$ cat src/rtl/crc_pkg.sv
// rtl/crc_pkg.sv - shared CRC-32 constants, scheduler state and job record
package crc_pkg;

  localparam logic [31:0] CRC32_POLY   = 32'hEDB88320;
  localparam logic [31:0] CRC32_INIT   = 32'hFFFFFFFF;
  localparam logic [31:0] CRC32_XOROUT = 32'hFFFFFFFF;

  // Wide enough for the largest supported requester count (8).
  localparam int JOB_ID_W = 3;

  typedef enum logic [1:0] {
    IDLE = 2'd0,
    RUN  = 2'd1,
    RESP = 2'd2
  } sched_state_t;

  typedef struct packed {
    logic [255:0]          data;
    logic [31:0]           exp_crc;
    logic                  check;
    logic [JOB_ID_W-1:0]   id;
  } job_t;

  // One reflected CRC-32 byte step, byte consumed LSB-first.
  function automatic logic [31:0] crc32_byte(input logic [31:0] crc, input logic [7:0] b);
    logic [31:0] c;
    c = crc ^ {24'h0, b};
    for (int k = 0; k < 8; k++) begin
      c = c[0] ? ((c >> 1) ^ CRC32_POLY) : (c >> 1);
    end
    return c;
  endfunction

endpackage

$ cat src/rtl/crc_job_sched_if.sv
// rtl/crc_job_sched_if.sv - requester and response handshake bundle
interface crc_job_sched_if #(
  parameter int NUM_REQ = 4
);
  localparam int ID_W = $clog2(NUM_REQ);

  logic [NUM_REQ-1:0]     req_valid;
  logic [NUM_REQ-1:0]     req_ready;
  logic [NUM_REQ*256-1:0] req_data;
  logic [NUM_REQ*32-1:0]  req_exp_crc;
  logic [NUM_REQ-1:0]     req_check;
  logic                   rsp_valid;
  logic                   rsp_ready;
  logic [ID_W-1:0]        rsp_id;
  logic [31:0]            rsp_crc;
  logic                   rsp_match;

  // Requesters plus response consumer.
  modport master (
    output req_valid, req_data, req_exp_crc, req_check, rsp_ready,
    input  req_ready, rsp_valid, rsp_id, rsp_crc, rsp_match
  );

  // The scheduler.
  modport slave (
    input  req_valid, req_data, req_exp_crc, req_check, rsp_ready,
    output req_ready, rsp_valid, rsp_id, rsp_crc, rsp_match
  );
endinterface

$ cat src/rtl/crc32_byte_engine.sv
// rtl/crc32_byte_engine.sv - byte-serial CRC-32 over a 32-byte block
module crc32_byte_engine
  import crc_pkg::*;
(
  input  logic         clk,
  input  logic         rst,
  input  logic         start,
  input  logic [255:0] data,
  output logic [31:0]  crc,
  output logic         done
);
  // data must stay stable while running; the scheduler feeds its latched job.
  logic        running_q;
  logic [4:0]  idx_q;
  logic [31:0] acc_q;
  logic [31:0] crc_q;
  logic        done_q;
  logic [7:0]  cur_byte;
  logic [31:0] acc_next;

  // Byte idx is taken from the top of the block downwards: ~idx == 31 - idx.
  assign cur_byte = data[{~idx_q, 3'b000} +: 8];
  assign acc_next = crc32_byte(acc_q, cur_byte);
  assign crc      = crc_q;
  assign done     = done_q;

  // One byte per cycle after start; final XOR applied on the last byte.
  always_ff @(posedge clk or posedge rst) begin
    if (rst) begin
      running_q <= 1'b0;
      idx_q     <= '0;
      acc_q     <= '0;
      crc_q     <= '0;
      done_q    <= 1'b0;
    end else begin
      done_q <= 1'b0;
      if (!running_q) begin
        if (start) begin
          running_q <= 1'b1;
          idx_q     <= '0;
          acc_q     <= CRC32_INIT;
        end
      end else begin
        acc_q <= acc_next;
        idx_q <= idx_q + 5'd1;
        if (idx_q == 5'd31) begin
          running_q <= 1'b0;
          done_q    <= 1'b1;
          crc_q     <= acc_next ^ CRC32_XOROUT;
        end
      end
    end
  end
endmodule

$ cat src/rtl/crc_job_sched.sv
// rtl/crc_job_sched.sv - round-robin arbiter sequencing jobs through one CRC engine
module crc_job_sched
  import crc_pkg::*;
#(
  parameter int NUM_REQ = 4
) (
  input  logic           clk,
  input  logic           rst,
  crc_job_sched_if.slave bus,
  output logic           busy,
  output logic [15:0]    job_cnt
);
  localparam int ID_W = $clog2(NUM_REQ);

  sched_state_t    state_q, state_d;
  logic [ID_W-1:0] rr_ptr_q, rr_ptr_d;
  job_t            job_q, job_d;
  logic            rsp_valid_q;
  logic [31:0]     rsp_crc_q;
  logic            rsp_match_q;
  logic [15:0]     job_cnt_q;
  logic [ID_W-1:0] win;
  logic            grant;
  logic            accept;
  logic            eng_done;
  logic [31:0]     eng_crc;

  // First valid at or after ptr; otherwise the lowest valid (wrap-around).
  function automatic logic [ID_W-1:0] rr_pick(input logic [NUM_REQ-1:0] v,
                                               input logic [ID_W-1:0] ptr);
    logic [ID_W-1:0] hi, lo;
    logic            hi_ok;
    hi    = '0;
    lo    = '0;
    hi_ok = 1'b0;
    for (int k = NUM_REQ - 1; k >= 0; k--) begin
      if (|(v & (NUM_REQ'(1) << k))) begin
        lo = ID_W'(k);
        if (ID_W'(k) >= ptr) begin
          hi    = ID_W'(k);
          hi_ok = 1'b1;
        end
      end
    end
    return hi_ok ? hi : lo;
  endfunction

  assign win           = rr_pick(bus.req_valid, rr_ptr_q);
  assign grant         = (state_q == IDLE) && (|bus.req_valid);
  assign accept        = rsp_valid_q && bus.rsp_ready;
  assign bus.req_ready = grant ? (NUM_REQ'(1) << win) : '0;
  assign bus.rsp_valid = rsp_valid_q;
  assign bus.rsp_id    = ID_W'(job_q.id);
  assign bus.rsp_crc   = rsp_crc_q;
  assign bus.rsp_match = rsp_match_q;
  assign busy          = (state_q != IDLE);
  assign job_cnt       = job_cnt_q;

  crc32_byte_engine u_engine (
    .clk   (clk),
    .rst   (rst),
    .start (grant),
    .data  (job_q.data),
    .crc   (eng_crc),
    .done  (eng_done)
  );

  // Next state, pointer advance and winner payload capture.
  always_comb begin
    state_d  = state_q;
    rr_ptr_d = rr_ptr_q;
    job_d    = job_q;
    case (state_q)
      IDLE: begin
        if (grant) begin
          job_d.data    = 256'(bus.req_data >> {win, 8'b0});
          job_d.exp_crc = 32'(bus.req_exp_crc >> {win, 5'b0});
          job_d.check   = |(bus.req_check & (NUM_REQ'(1) << win));
          job_d.id      = JOB_ID_W'(win);
          rr_ptr_d      = (win == ID_W'(NUM_REQ - 1)) ? '0 : win + ID_W'(1);
          state_d       = RUN;
        end
      end
      RUN:     if (eng_done) state_d = RESP;
      RESP:    if (accept)   state_d = IDLE;
      default: state_d = IDLE;
    endcase
  end

  // Scheduler state registers.
  always_ff @(posedge clk or posedge rst) begin
    if (rst) begin
      state_q  <= IDLE;
      rr_ptr_q <= '0;
      job_q    <= '0;
    end else begin
      state_q  <= state_d;
      rr_ptr_q <= rr_ptr_d;
      job_q    <= job_d;
    end
  end

  // Response capture on engine completion, release and count on acceptance.
  always_ff @(posedge clk or posedge rst) begin
    if (rst) begin
      rsp_valid_q <= 1'b0;
      rsp_crc_q   <= '0;
      rsp_match_q <= 1'b0;
      job_cnt_q   <= '0;
    end else if (state_q == RUN && eng_done) begin
      rsp_valid_q <= 1'b1;
      rsp_crc_q   <= eng_crc;
      rsp_match_q <= !job_q.check || (eng_crc == job_q.exp_crc);
    end else if (accept) begin
      rsp_valid_q <= 1'b0;
      job_cnt_q   <= job_cnt_q + 16'd1;
    end
  end
endmodule

$ cat src/flat_wrapper.sv
// flat-port wrapper written by rule: the top's interface ports become plain ports
module crc_job_sched_flat import crc_pkg::*;
#(
  parameter int NUM_REQ = 4
)
  (clk, rst, busy, job_cnt, bus_req_valid, bus_req_data, bus_req_exp_crc, bus_req_check, bus_rsp_ready, bus_req_ready, bus_rsp_valid, bus_rsp_id, bus_rsp_crc, bus_rsp_match);
  crc_job_sched_if #(.NUM_REQ(NUM_REQ)) bus_i ();
  input  logic clk;
  input  logic rst;
  output logic busy;
  output logic [15:0] job_cnt;
  input wire logic [$bits(bus_i.req_valid)-1:0] bus_req_valid;
  input wire logic [$bits(bus_i.req_data)-1:0] bus_req_data;
  input wire logic [$bits(bus_i.req_exp_crc)-1:0] bus_req_exp_crc;
  input wire logic [$bits(bus_i.req_check)-1:0] bus_req_check;
  input wire logic [$bits(bus_i.rsp_ready)-1:0] bus_rsp_ready;
  output wire logic [$bits(bus_i.req_ready)-1:0] bus_req_ready;
  output wire logic [$bits(bus_i.rsp_valid)-1:0] bus_rsp_valid;
  output wire logic [$bits(bus_i.rsp_id)-1:0] bus_rsp_id;
  output wire logic [$bits(bus_i.rsp_crc)-1:0] bus_rsp_crc;
  output wire logic [$bits(bus_i.rsp_match)-1:0] bus_rsp_match;
  assign bus_i.req_valid = bus_req_valid;
  assign bus_i.req_data = bus_req_data;
  assign bus_i.req_exp_crc = bus_req_exp_crc;
  assign bus_i.req_check = bus_req_check;
  assign bus_i.rsp_ready = bus_rsp_ready;
  assign bus_req_ready = bus_i.req_ready;
  assign bus_rsp_valid = bus_i.rsp_valid;
  assign bus_rsp_id = bus_i.rsp_id;
  assign bus_rsp_crc = bus_i.rsp_crc;
  assign bus_rsp_match = bus_i.rsp_match;
  crc_job_sched #(.NUM_REQ(NUM_REQ)) u_core (.clk(clk), .rst(rst), .bus(bus_i), .busy(busy), .job_cnt(job_cnt));
endmodule
$ cat config.mk
export PLATFORM = ihp-sg13g2
export DESIGN_NAME = crc_job_sched_flat
export DESIGN_NICKNAME = d
export VERILOG_FILES = /design/src/rtl/crc_pkg.sv /design/src/rtl/crc_job_sched_if.sv /design/src/rtl/crc32_byte_engine.sv /design/src/rtl/crc_job_sched.sv /design/src/flat_wrapper.sv
export SDC_FILE = /design/constraint.sdc
export NUM_CORES = 1
export LEC_CHECK = 0
export BUFFER_PORTS_ARGS = -buffer_cell sg13g2_buf_2
export CAP_MARGIN = 0
export CELL_PAD_IN_SITES_DETAIL_PLACEMENT = 1
export CELL_PAD_IN_SITES_GLOBAL_PLACEMENT = 1
export CORE_AREA = 20 20 399 402
export CTS_CLUSTER_DIAMETER = 100
export CTS_CLUSTER_SIZE = 4
export DETAILED_ROUTE_END_ITERATION = 8
export DIE_AREA = 0 0 419 422
export PLACE_DENSITY_LB_ADDON = 0.08
export SETUP_SLACK_MARGIN = 0.02
export SLEW_MARGIN = 40
export SYNTH_ARGS = -nofsm -noshare
export SYNTH_HDL_FRONTEND = slang
export SYNTH_SLANG_ARGS = --single-unit
$ cat constraint.sdc
create_clock -name clk -period 10.16 [get_ports clk]
set_input_delay 1.016 -clock clk [delete_from_list [all_inputs] [get_ports clk]]
set_output_delay 1.016 -clock clk [all_outputs]
set_load 0.1 [all_outputs]
# Word level (Yosys, flattened, before mapping)
# Cells that the tools add are included.
# classes
bitwise_logic	13
addsub	3
eq_ne	8
order_cmp	3
shift	4
multipliers	0
reduce_logical	15
div	0
mux	43
# ops
operator	n
>> shifter 1024 x 10 -> 256 bit	1
2-to-1 mux 32 bit	10
variable part select 256 x 9 -> 8 bit	1
>> shifter 128 x 7 -> 32 bit	1
inverter 13 -> 14 bit	8
equality test 32 bit	1
inverter 32 bit	1
XOR 32 x 8 -> 32 bit	1
2-to-1 mux 2 bit	15
adder 16 x 1 -> 16 bit (second input constant)	1
2-to-1 mux 1 bit	14
2-to-1 mux 5 bit	2
OR reduction 4 bit	2
one-hot mux 2 bit (3 select lines)	1
AND reduction 2 bit	3
nonzero test 2 bit	3
adder 5 x 1 -> 5 bit (second input constant)	1
equality test 5 bit (second input constant)	1
inverter 5 bit	1
bitwise AND 4 bit	1
equality test 2 bit (second input constant)	2
greater-or-equal comparator 1 x 2 -> 1 bit (first input constant)	2
2-to-1 mux 4 bit	1
inequality test 2 x 1 -> 1 bit (second input constant)	2
other kinds (11)	13
# word_totals
memories	0
word_cells	104
latch_bits	0
register_bits	416
rom_bits	0
ram_bits	0
input_bits	1163
out_inout_bits	57

# Longest topological paths before layout
# Gate-level depths: netlist (run 1).
# logic_depth
ltp_word	20
ltp_mapped	14
depth_no_buf	9

# By module
# Synthesis (run 1) repeated with hierarchy kept, for this count alone.
# unflattened
cells_unflattened	3750
hier_area_um2	62266.3
# modules_own_cells
mod	area_per_inst_um2	instances	seq_area_each_um2	cells_per_inst
crc_job_sched	51590.6	1	16901.1	3257
crc32_byte_engine	10675.7	1	3478.2	493

# Worst setup path before layout (run 1)
# No wires, ideal clock.
# synth_path
path_type	in2out
startpoint	input port bus_req_valid[0]
endpoint	output port bus_req_ready[0]
cell_stages	9
n_path_buf	5
path_slack_ns	6.330
arrival_ns	2.814
path_cell_list	buf_1 nand2b_1 a21oi_1 nor3_1 buf_1 buf_1 buf_1 buf_1 nor3_1
# synth_via
elab_chain_cells	4
# synth_rtl
item	line_no	source
start: declaration	flat_wrapper.sv:12	input wire logic [$bits(bus_i.req_valid)-1:0] bus_req_valid;
2-to-1 mux 2 bit or 2-to-1 mux 1 bit (tied branches)	crc_job_sched.sv:37	if (|(v & (NUM_REQ'(1) << k))) begin
2-to-1 mux 2 bit	crc_job_sched.sv:45	return hi_ok ? hi : lo;
<< shifter 1 x 2 -> 4 bit	crc_job_sched.sv:51	assign bus.req_ready = grant ? (NUM_REQ'(1) << win) : '0;
2-to-1 mux 4 bit (*)	crc_job_sched.sv:51	
end: declaration	flat_wrapper.sv:17	output wire logic [$bits(bus_i.req_ready)-1:0] bus_req_ready;
# Every way passes the cells marked *; elsewhere a longest branch is shown, timed or not.

# Final worst setup path (run 1)
# layout_path
startpoint	input port bus_req_valid[0]
endpoint	register u_core.job_q[213] in the netlist's numbering
# layout_via
elab_chain_cells	3
# layout_rtl
item	line_no	source
2-to-1 mux 2 bit, or another cell as far along	crc_job_sched.sv:37	
2-to-1 mux 2 bit or logical AND 1 bit (tied branches)	crc_job_sched.sv:45, crc_job_sched.sv:49	
>> shifter 1024 x 10 -> 256 bit or AND reduction 2 bit (tied branches)	n/a	
end signal: assignment	crc_job_sched.sv:99	job_q <= job_d;
end: declaration	crc_job_sched.sv:17	job_t job_q, job_d;
# Parallel ways exist; a longest one is shown, timed or not.
# A chain may end at the register's enable or synchronous reset.

==> metrics, run 1 <==
status finished, violations left; failing checks fanout limit; Avg WL per Cell ~57 um; share of cells above drive strength 1 43.34%; DIE WIDTH ~420 um; Max-cap violations 0; final hold vios 0; clock latency on the worst-skew pair ~0.35 ns; hold_buf cts 0; largest net degree at the start of global routing 17; DRT Wirelength around 180000 um; leak pwr around 5300 nW; num rows 100; final instance area 63590 um2; Worst Hold Class reg -> reg; Max stage delay cell, worst path nor3_1; critical path cell sequence buf_2 > nand2b_1 > a21oi_1 > nor3_1 > buf_1 > buf_2 > buf_1 > buf_1 > buf_1 > buf_1 > buf_1 > mux4_1 > mux2_1; post-route antenna net violation count 0; nets 4270; worst-margin pin slew approximately 0.65 ns; Num CTS Buffers approximately 120; non-filler cells, final between 3000 and 4000; crit-path leading delay family buffers and inverters; DRT Pass-1 Iters 5; clock-pin slew on the worst setup and hold paths 0.02 ns; critical path endpoint category flip-flop; initial antenna violation count 0; Tap Count 0; most common library cells after synthesis mux2_1, dfrbpq_1, mux4_1; Multi-input gate area about 24000 um2; cell area after placement slightly below 60000 um2; pwr/cell area approximately 160 nW/um2; pins over their fanout limit 1; placed wire-length estimate ~160000 um; top-count cell post-synth mux2_1; port bufs between 1000 and 1500; Final setup viols 0; Total GRT Usage 12.45%; Starting Density 32.27%; VDD IR max ~2.9 mV; most used cell, CP buf_1; # H-tree levels 4; die height about 420 um; Antenna Diode Count 0; CP required between 10 and 15 ns; worst setup margin around 5.8 ns; die area between 150000 and 200000 um2; DRT iter0 DRCs 920; simple-gate area share of the yosys netlist under 10%; IO Pins about 1200; Placed Cells incl. Taps between 2000 and 3000; Synth cell types 29; root buf cell buf_16; Resized cells post-CTS 0; CTS tree built; first-pass GRT wire length ~230000 um; synthesis-to-layout area growth 37.65%; Peak Freq between 200 and 250 MHz; Worst EP arrival around 4.6 ns; sequential standard cell area between 20000 and 25000 um2; syn_area_per_cell approximately 28 um2; post-synth top area share 44.11%; Synth Warn # 1; postcts setup bufs 0; via count approximately 21000; Clock Skews approximately 0.0095 ns; Seq/Total Area, Yosys 44.11%; number of global-route vias before repair 23832; Syn Nets 2827; CP startpoint kind input pin; count of state elements after synthesis around 420; XOR/XNOR share of the synthesized area about 3.7%; clk buf depth 3; mux share of post-synthesis cell area a little under half; FILL cells 8896; synthesized area about 46000 um2; Max FO, Critical Path 8; setup tns final 0 ns; Slowest Stage Delay on Critical Path roughly 0.53 ns; Worst Path Buf+Inv 8; # DRC 0; RSZ-0062 raised after global routing no; Max-Slew Margin vs Limit 73.99%; Top FF cell, synth dfrbpq_1; Area contributors post-synth dfrbpq_1, mux4_1, mux2_1; largest family of logic cells by synthesized area multiplexers; biggest area consumer among synthesized cells dfrbpq_1; gr ovfl total 0; Vias per Instance approximately 6.6; Finished Core Util between 40 and 50%; final critical-path share of the clock period 42.91%; post-synthesis compound-gate area fraction approximately 1.2%; Pwr Total between 10 and 15 mW; RePlAce Congestion around 0.68; clock sink total about 420; core area approximately 140000 um2; Final Slew Violations 0; minimum clock period 4.360 ns; worst slack at placement around 5.5 ns; worst hold slack 0.2802 ns; Syn Inst Count roughly 1700; Crit Path Category in -> reg
==> placed cells by master (no fill, tap or decap), types with 6 or more instances in the layout <==
master	count
inv_1	8
mux4_1	336
buf_16	129
nand3_1	8
a22oi_1	33
nand2b_1	6
nand2_1	14
buf_1	268
a21oi_1	6
nor2_1	45
nor4_1	8
xor2_1	54
dfrbpq_1	416
xnor2_1	65
buf_2	1220
o21ai_1	16
mux2_1	458
==> cells by family after synthesis <==
logic type	Yosys count
and+or+nand+nor	104
xor gates and xnor gates	119
DFF	416
muxes	794
buffers and inverters	175
AOI/OAI and AO/OA	56
==> power breakdown <==
part / switching (mW) / total (mW) / internal [mW]
combinational: 2.05 / 4.29 / 2.25
sequential: 0.273 / 3.43 / 3.16
clock: 0.682 / 2.52 / 1.83
total: 3.00 / 10.2 / 7.24
==> worst paths after layout <==
path	start	to	slack [ns]	cells past startpoint
min reg2reg	u_core.state_q[1]	u_core.state_q[0]	0.28	1
max in group asynchronous	rst	u_core.job_q[214]	7.30	10
max	bus_req_valid[0]	u_core.job_q[213]	5.80	13
max reg2reg	u_core.rr_ptr_q[1]	u_core.job_q[213]	6.24	12
min in group asynchronous	rst	u_core.bus.rsp_id[0]	0.97	2
min	u_core.state_q[1]	u_core.state_q[0]	0.28	1
==> registers in the layout (all words and copies together) (netlist names) <==
| signal | count |
|---|---|
| u_core.bus.rsp_match | 1 |
| u_core.job_q | 289 |
| u_core.u_engine.crc | 32 |
| u_core.bus.rsp_id | 2 |
| u_core.job_cnt | 16 |
| u_core.bus.rsp_valid | 1 |
| u_core.u_engine.running_q | 1 |
| u_core.u_engine.acc_q | 32 |
| u_core.bus.rsp_crc | 32 |
| u_core.rr_ptr_q | 2 |
| u_core.u_engine.idx_q | 5 |
| u_core.u_engine.done | 1 |
| u_core.state_q | 2 |
==> routing by layer <==
metal / track usage [%] / part of all wire, % / wire (um)
Metal2: 29.13 / 52 / 91830
Metal3: 21.35 / 47 / 83010
Metal4: 0.04970 / 0.92 / 1627
Metal5: 0 / 0.056 / 98
==> final cells by class <==
class	count	area share (%)
clock buffers	129	9.201
clock inverters	3	0.02853
inverters	6	0.05136
multi-input cells	1073	38.21
flip-flops and latches	416	32.05
repair buffers	1488	20.46
Power figures use the tool's default switching activity.
==> run 2, diff against run 1 <==
--- a/config.mk
+++ b/config.mk
@@ -9,11 +9,11 @@
 export CAP_MARGIN = 0
 export CELL_PAD_IN_SITES_DETAIL_PLACEMENT = 1
 export CELL_PAD_IN_SITES_GLOBAL_PLACEMENT = 1
-export CORE_AREA = 20 20 399 402
+export CORE_AREA = 20 20 396 399
 export CTS_CLUSTER_DIAMETER = 100
 export CTS_CLUSTER_SIZE = 4
 export DETAILED_ROUTE_END_ITERATION = 8
-export DIE_AREA = 0 0 419 422
+export DIE_AREA = 0 0 416 419
 export PLACE_DENSITY_LB_ADDON = 0.08
 export SETUP_SLACK_MARGIN = 0.02
 export SLEW_MARGIN = 40
==> constraint.sdc (replaced) <==
create_clock -name clk -period 3.7 [get_ports clk]
set_input_delay 0.37 -clock clk [delete_from_list [all_inputs] [get_ports clk]]
set_output_delay 0.37 -clock clk [all_outputs]
set_load 0.1 [all_outputs]
==> run 2 against run 1 <==
Against the previous run:
- via count rose by 0.18%
- largest power group unchanged
- first-iteration DRC count grew 28%
- critical endpoint is now u_core.u_engine.acc_q[20]
- clock skew increased by 0.014 ns
- register-to-register slack worse by 5.8 ns
- power rose to 2.7 times the previous value
- global-route usage is 0.36 points higher
- clock power increased to 2.7 times the previous value
- routed wire length is 1.3% higher
- the flow still finishes with violations (fanout limit)
- sequential power grew to 2.8 times the previous value
- sequential cell count unchanged
==> metrics, run 2 (same netlist as run 1, synthesis figures left out) <==
status finished, violations left; failing checks fanout limit; switching portion of total power 28.72% (-0.58 points); post-route antenna net violation count 0 (unchanged); final instance area 63730 um2 (+0.22%); Pint 19.89 mW (+170%); share of cells above drive strength 1 43.66% (+0.32 points); Crit Path Category reg -> reg; clock latency on the worst-skew pair 0.36 ns (about the same); placed wire-length estimate 157600 um (+1.4%); worst hold slack 0.1560 ns (-0.1242 ns); VDD IR max 42.49 mV (+1400%); RePlAce Congestion 0.6957 (+2.1%); Hold Startpoint bus_rsp_ready; minimum clock period roughly 3.3 ns; pins over their fanout limit 1 (unchanged); pwr/cell area 437.9 nW/um2 (+170%); clk buf depth 3 (unchanged); IO Pins 1220 (unchanged); CTS tree built; Antenna Diode Count 0 (unchanged); Max-cap violations 0 (unchanged); Worst EP arrival 3.48 ns (-1.10 ns); DRT Pass-1 Iters 4 (-1); Final Slew Violations 0 (unchanged); # H-tree levels 4 (unchanged); Max-Slew Margin vs Limit 82.41% (+8.4 points); WL Metal2 93400 um (+1.7%); leak pwr 5124 nW (-3.2%); Pwr Total 27.91 mW (+170%); synthesis-to-layout area growth 37.95%; final hold vios 0 (unchanged); Peak Freq 306.7 MHz; commonest non-fill, non-tap cell in the layout buf_2; worst setup margin 0.4391 ns (-5.361 ns); CP required 3.92 ns (-6.47 ns); switching power total 8.015 mW (+170%); Worst Hold Class in -> reg; Tap Count 0 (unchanged); worst-margin pin slew 0.4410 ns (-0.2112 ns); reg2reg end u_core.u_engine.acc_q[20]; initial antenna violation count 2 (+2); critical path endpoint category flip-flop; Final setup viols 0 (unchanged); die area 174300 um2 (-1.4%); FILL cells 8724 (-1.9%); gr ovfl total 0 (unchanged); RSZ-0062 raised after global routing no; clock-pin slew on the worst setup and hold paths 0.02 ns (about the same); Max FO, Critical Path 8 (unchanged); DR WL Metal4 2695 um (+66%); CP startpoint kind flip-flop; via count 20717 (+0.18%); Biggest register u_core.job_q; DRT Wirelength 178900 um (+1.3%); worst slack at placement 0.3528 ns (-5.099 ns); num rows 99 (-1.0%); DR WL Metal3 82750 um (-0.31%); Resized cells post-CTS 0 (unchanged); # DRC 0 (unchanged); DRT iter0 DRCs 1177 (+28%); Avg WL per Cell 57.26 um (+1.0%); number of global-route vias before repair 23632 (-0.84%); hold_buf cts 0 (unchanged); final critical-path share of the clock period around nine tenths; Reg2Reg Depth 12 (unchanged); setup tns final 0 ns (unchanged); power share of the sequential group 34.5% (+1.0 points); cell area after placement 57880 um2 (+0.27%); Vias per Instance 6.632 (-0.10%); Num CTS Buffers 121 (-0.82%); postcts setup bufs 0 (unchanged); RR Startpoint u_core.u_engine.idx_q[2]; setup slack, reg-to-reg 0.44 ns (-5.80 ns); core area 140600 um2 (-1.8%); Starting Density 32.85% (+0.58 points); first-pass GRT wire length 237400 um (+1.2%); root buf cell buf_16; nets 4281 (+0.26%); DIE WIDTH 416 um (-0.72%); port bufs 1219 (unchanged); clock sink total 416 (unchanged); end of the worst hold path u_core.bus.rsp_valid; hold path cells 2 (+1); commonest cells after routing, fill and taps aside buf_2, mux2_1, dfrbpq_1; Clock Skews 0.02348 ns (+0.01393 ns); Comb power frac 40.8% (-1.1 points); largest net degree at the start of global routing 17 (unchanged); Total GRT Usage 12.81% (+0.36 points); clock network fraction of design power 24.7% (about the same); number of flip-flops under the largest register name 289 (unchanged); die height 419 um (-0.71%)
-- run 2: final cells by class --
| type | instances | area, um2 | area share [%] |
|---|---|---|---|
| Clock buffer | 129 | 5851 | 9.181 |
| Inverter | 6 | 38.10 | 0.05978 |
| Multi-Input combinational cell | 1073 | 24300 | 38.13 |
| Sequential cell | 416 | 20380 | 31.98 |
| Timing Repair Buffer | 1500 | 13170 | 20.66 |
-- run 2: worst max-delay path by stage --
| stage | startpoint | end | slack [ns] | depth (start not counted) |
|---|---|---|---|---|
| floorplan | bus_req_valid[0] | bus_req_ready[0] | 1.16 | 9 |
| global placement | u_core.u_engine.idx_q[2] | u_core.u_engine.crc[23] | 0.50 | 12 |
| detailed placement | u_core.u_engine.idx_q[2] | u_core.u_engine.acc_q[20] | 0.35 | 12 |
| CTS | u_core.u_engine.idx_q[2] | u_core.u_engine.acc_q[20] | 0.36 | 12 |
| global route | u_core.u_engine.idx_q[2] | u_core.u_engine.crc[23] | 0.21 | 12 |
| finish | u_core.u_engine.idx_q[2] | u_core.u_engine.acc_q[20] | 0.44 | 12 |
-- run 2: power groups by stage --
stage | Clock (mW) | Sequential, mW | Combinational [mW]
5_1_grt | 7.13 | 9.79 | 12.3
4_1_cts | 6.92 | 9.66 | 11.5
2_1_floorplan | 0 | 9.16 | 8.76
3_5_place_dp | 0 | 9.68 | 11.4
6_report | 6.89 | 9.62 | 11.4
3_3_place_gp | 0 | 9.76 | 11.1
-- run 2: through the flow --
stage | util [%] | std cells
3_3_place_gp | 41.15 | 2995
4_1_cts | 45.32 | 3124
2_1_floorplan | - | 1664
5_1_grt | 45.32 | 3124
6_report | 45.32 | 3124
3_5_place_dp | 41.15 | 2995
-- run 2: metal layers --
layer	track usage, %	part of all wire (%)
Metal2	30.25	52
Metal3	21.49	46
Metal4	0.2704	1.5
Metal5	0	0.016
-- run 2: worst max-delay path, stage by stage, from the launching register on --
cell and delay (ns):
dfrbpq_1 0.27, buf_1 0.19, buf_1 0.19, buf_1 0.24, mux2_1 0.22, mux4_1 0.19
mux4_1 0.21, xnor2_1 0.30, xnor2_1 0.43, xnor2_1 0.36, xnor2_1 0.24, xor2_1 0.19
a22oi_1 0.11
==> run 3, diff against run 2 <==
--- a/config.mk
+++ b/config.mk
@@ -5,15 +5,16 @@
 export SDC_FILE = /design/constraint.sdc
 export NUM_CORES = 1
 export LEC_CHECK = 0
+export ABC_AREA = 1
 export BUFFER_PORTS_ARGS = -buffer_cell sg13g2_buf_2
 export CAP_MARGIN = 0
 export CELL_PAD_IN_SITES_DETAIL_PLACEMENT = 1
 export CELL_PAD_IN_SITES_GLOBAL_PLACEMENT = 1
-export CORE_AREA = 20 20 396 399
+export CORE_AREA = 20 20 399 402
 export CTS_CLUSTER_DIAMETER = 100
 export CTS_CLUSTER_SIZE = 4
 export DETAILED_ROUTE_END_ITERATION = 8
-export DIE_AREA = 0 0 416 419
+export DIE_AREA = 0 0 419 422
 export PLACE_DENSITY_LB_ADDON = 0.08
 export SETUP_SLACK_MARGIN = 0.02
 export SLEW_MARGIN = 40
==> run 3 against run 2 <==
Against the previous run:
- the flow still finishes with violations (fanout limit)
- power increased by 6.9%
- non-clock buffer count grew 209
- clock-buffer cell count stayed put
- critical path depth grew 5
- sequential cell count unchanged
==> metrics, run 3 <==
status finished, violations left; failing checks fanout limit; largest net degree at the start of global routing 17 (unchanged); setup tns final 0 ns (unchanged); switching portion of total power 37.19% (+8.5 points); most used cell, CP buf_1; Synth cell types 30 (+3.4%); Peak Freq 323.7 MHz (+5.5%); core area 143200 um2 (+1.8%); CTS tree built; CP required 3.91 ns (about the same); post-route antenna net violation count 0 (unchanged); worst setup margin 0.6102 ns (+0.1712 ns); Total GRT Usage 14.98% (+2.2 points); DIE WIDTH 419 um (+0.72%); number of global-route vias before repair 31354 (+33%); Max-cap violations 0 (unchanged); Placed Cells incl. Taps 4493 (+50%); via count 29495 (+42%); # H-tree levels 4 (unchanged); power share of the sequential group 34.6% (about the same); Worst EP arrival 3.30 ns (-0.18 ns); Max FO, Critical Path 8 (unchanged); Starting Density 31.97% (-0.88 points); FILL cells 10189 (+17%); Area contributors post-synth dfrbpq_1, a22oi_1, a21oi_1; commonest non-fill, non-tap cell in the layout buf_2; worst hold slack 0.2455 ns (+0.08949 ns); synthesis-to-layout area growth 39.30%; Multi-input gate area 20590 um2 (-15%); synthesized area 45770 um2 (-0.94%); number of flip-flops under the largest register name 289 (unchanged); CP startpoint kind flip-flop; Seq/Total Area, Yosys 44.54% (+0.43 points); count of state elements after synthesis 416 (unchanged); pwr/cell area 468.0 nW/um2 (+6.9%); clk buf depth 3 (unchanged); nets 5780 (+35%); Vias per Instance 6.377 (-3.8%); clock network fraction of design power 23.3% (-1.4 points); Synth Warn # 1 (unchanged); DRT Pass-1 Iters 7 (+3); switching power total 11.09 mW (+38%); DRT iter0 DRCs 1654 (+41%); # DRC 0 (unchanged); hold_buf cts 0 (unchanged); leak pwr 5000 nW (-2.4%); Pint 18.74 mW (-5.8%); worst slack at placement 0.6032 ns (+0.2505 ns); final critical-path share of the clock period 83.51% (-4.6 points); crit-path leading delay family XOR/XNOR gates; critical path cell sequence buf_1 > buf_1 > buf_1 > buf_1 > buf_1 > a21oi_1 > o21ai_1 > nand3_1 > nand3_1 > nand3_1 > nand2_1 > xnor2_1 > xnor2_1 > xnor2_1 > xnor2_1 > nand2_1 > o21ai_1; gr ovfl total 0 (unchanged); top-count cell post-synth dfrbpq_1; num rows 100 (+1.0%); syn_area_per_cell 14.97 um2 (-46%); RePlAce Congestion 0.6447 (-7.3%); Finished Core Util 44.53% (-0.78 points); most common library cells after synthesis dfrbpq_1, a22oi_1, a21oi_1; Max stage delay cell, worst path xnor2_1; clock-pin slew on the worst setup and hold paths 0.02 ns (about the same); Avg WL per Cell 45.86 um (-20%); biggest area consumer among synthesized cells dfrbpq_1; placed wire-length estimate 185400 um (+18%); clock latency on the worst-skew pair 0.35 ns (about the same); RSZ-0062 raised after global routing no; initial antenna violation count 1 (-1); Worst Hold Class in -> reg; share of cells above drive strength 1 30.53% (-13 points); cell area after placement 57880 um2 (about the same); VDD IR max 98.04 mV (+130%); final instance area 63750 um2 (about the same); Crit Path Category reg -> reg; Final Slew Violations 0 (unchanged); minimum clock period 3.090 ns (-0.1712 ns); Biggest register u_core.job_q; DRT Wirelength 212100 um (+19%); clock sink total 416 (unchanged); postcts setup bufs 0 (unchanged); root buf cell buf_16; die area 176800 um2 (+1.4%); IO Pins 1220 (unchanged); pins over their fanout limit 1 (unchanged); Max-Slew Margin vs Limit 55.81% (-27 points); Top FF cell, synth dfrbpq_1; Final setup viols 0 (unchanged); commonest cells after routing, fill and taps aside buf_2, buf_1, dfrbpq_1; post-synth top area share 44.54% (+0.43 points); Resized cells post-CTS 0 (unchanged); first-pass GRT wire length 284600 um (+20%); die height 422 um (+0.72%); Tap Count 0 (unchanged); critical path endpoint category flip-flop; Comb power frac 42.1% (+1.3 points); sequential standard cell area 20380 um2 (unchanged); Worst Path Buf+Inv 5 (+2); non-filler cells, final 4625 (+48%); final hold vios 0 (unchanged); Syn Inst Count 3057 (+84%); Num CTS Buffers 122 (+0.83%); Slowest Stage Delay on Critical Path 0.37 ns (-0.06 ns); Clock Skews 0.01229 ns (-0.01119 ns); worst-margin pin slew 1.108 ns (+0.6671 ns); Pwr Total 29.84 mW (+6.9%); Antenna Diode Count 0 (unchanged); port bufs 1219 (unchanged); Syn Nets 4220 (+49%)
==> run 3: changes by cell type in the layout (fill, tap and decap cells not counted), sizes merged, moves of 215 or more <==
cell,change
and2,+215
mux4,-336
inv,+347
a22oi,+362
nand2,+239
a21oi,+355
mux2,-447
a221oi,+220
==> run 3: layout make-up <==
cell class | instances | share of cell area (%)
clock buffers | 129 | 9.179
clock inverters | 3 | 0.02846
inverters | 350 | 3.088
multi-input cells | 2018 | 32.29
flip-flops and latches | 416 | 31.97
repair buffers | 1709 | 23.45
==> run 3: kinds of logic (layout without fill, tap and decap cells) <==
family                    count (synthesis)  after routing  synth area share, %
and+or+nand+nor                         750            750                13.63
muxes                                    11             11               0.4362
AOI/OAI and AO/OA                      1152           1152                27.57
xor gates and xnor gates                105            105                3.331
DFF                                     416            416                44.54
buffers and inverters                   623           2191                10.49
==> run 3: per-layer routing <==
layer / vias to the layer above / wire, um / track usage (%)
Metal4: 10 / 6072 / 0.3976
Metal5: - / 105 / 0
Metal3: 608 / 104400 / 26.62
Metal1: 14417 / - / -
Metal2: 14460 / 101500 / 33.52
==> run 3: path summary, 6_finish.rpt <==
check                      depth (start not counted)  slack (ns)                      from                endpoint
setup / recovery                                  17        0.61  u_core.u_engine.idx_q[0]  u_core.u_engine.crc[4]
hold / removal                                     3        0.25       bus_req_exp_crc[26]        u_core.job_q[30]
setup reg to reg                                  17        0.61  u_core.u_engine.idx_q[0]  u_core.u_engine.crc[4]
hold reg to reg                                    1        0.27        u_core.job_cnt[15]      u_core.job_cnt[15]
max in group asynchronous                          7        2.23                       rst  u_core.bus.rsp_crc[18]
min in group asynchronous                          2        0.29                       rst       u_core.job_q[252]
==> run 3: worst reg2reg max path, delay by kind of cell (launching register included) <==
family,cells,stage delay [ns]
buffers and inverters,5,0.97
and+or+nand+nor,5,0.46
AOI/OAI and AO/OA,3,0.21
DFF,1,0.19
xor gates and xnor gates,4,1.13
==> run 3: power by group through the flow <==
stage / clock (mW) / combinational (mW) / sequential (mW)
finish: 6.94 / 12.6 / 10.3
global route: 7.18 / 13.9 / 10.5
CTS: 6.96 / 12.5 / 10.4
detailed placement: 0 / 12.5 / 10.4
global placement: 0 / 12.4 / 10.4
floorplan: 0 / 7.89 / 10.5
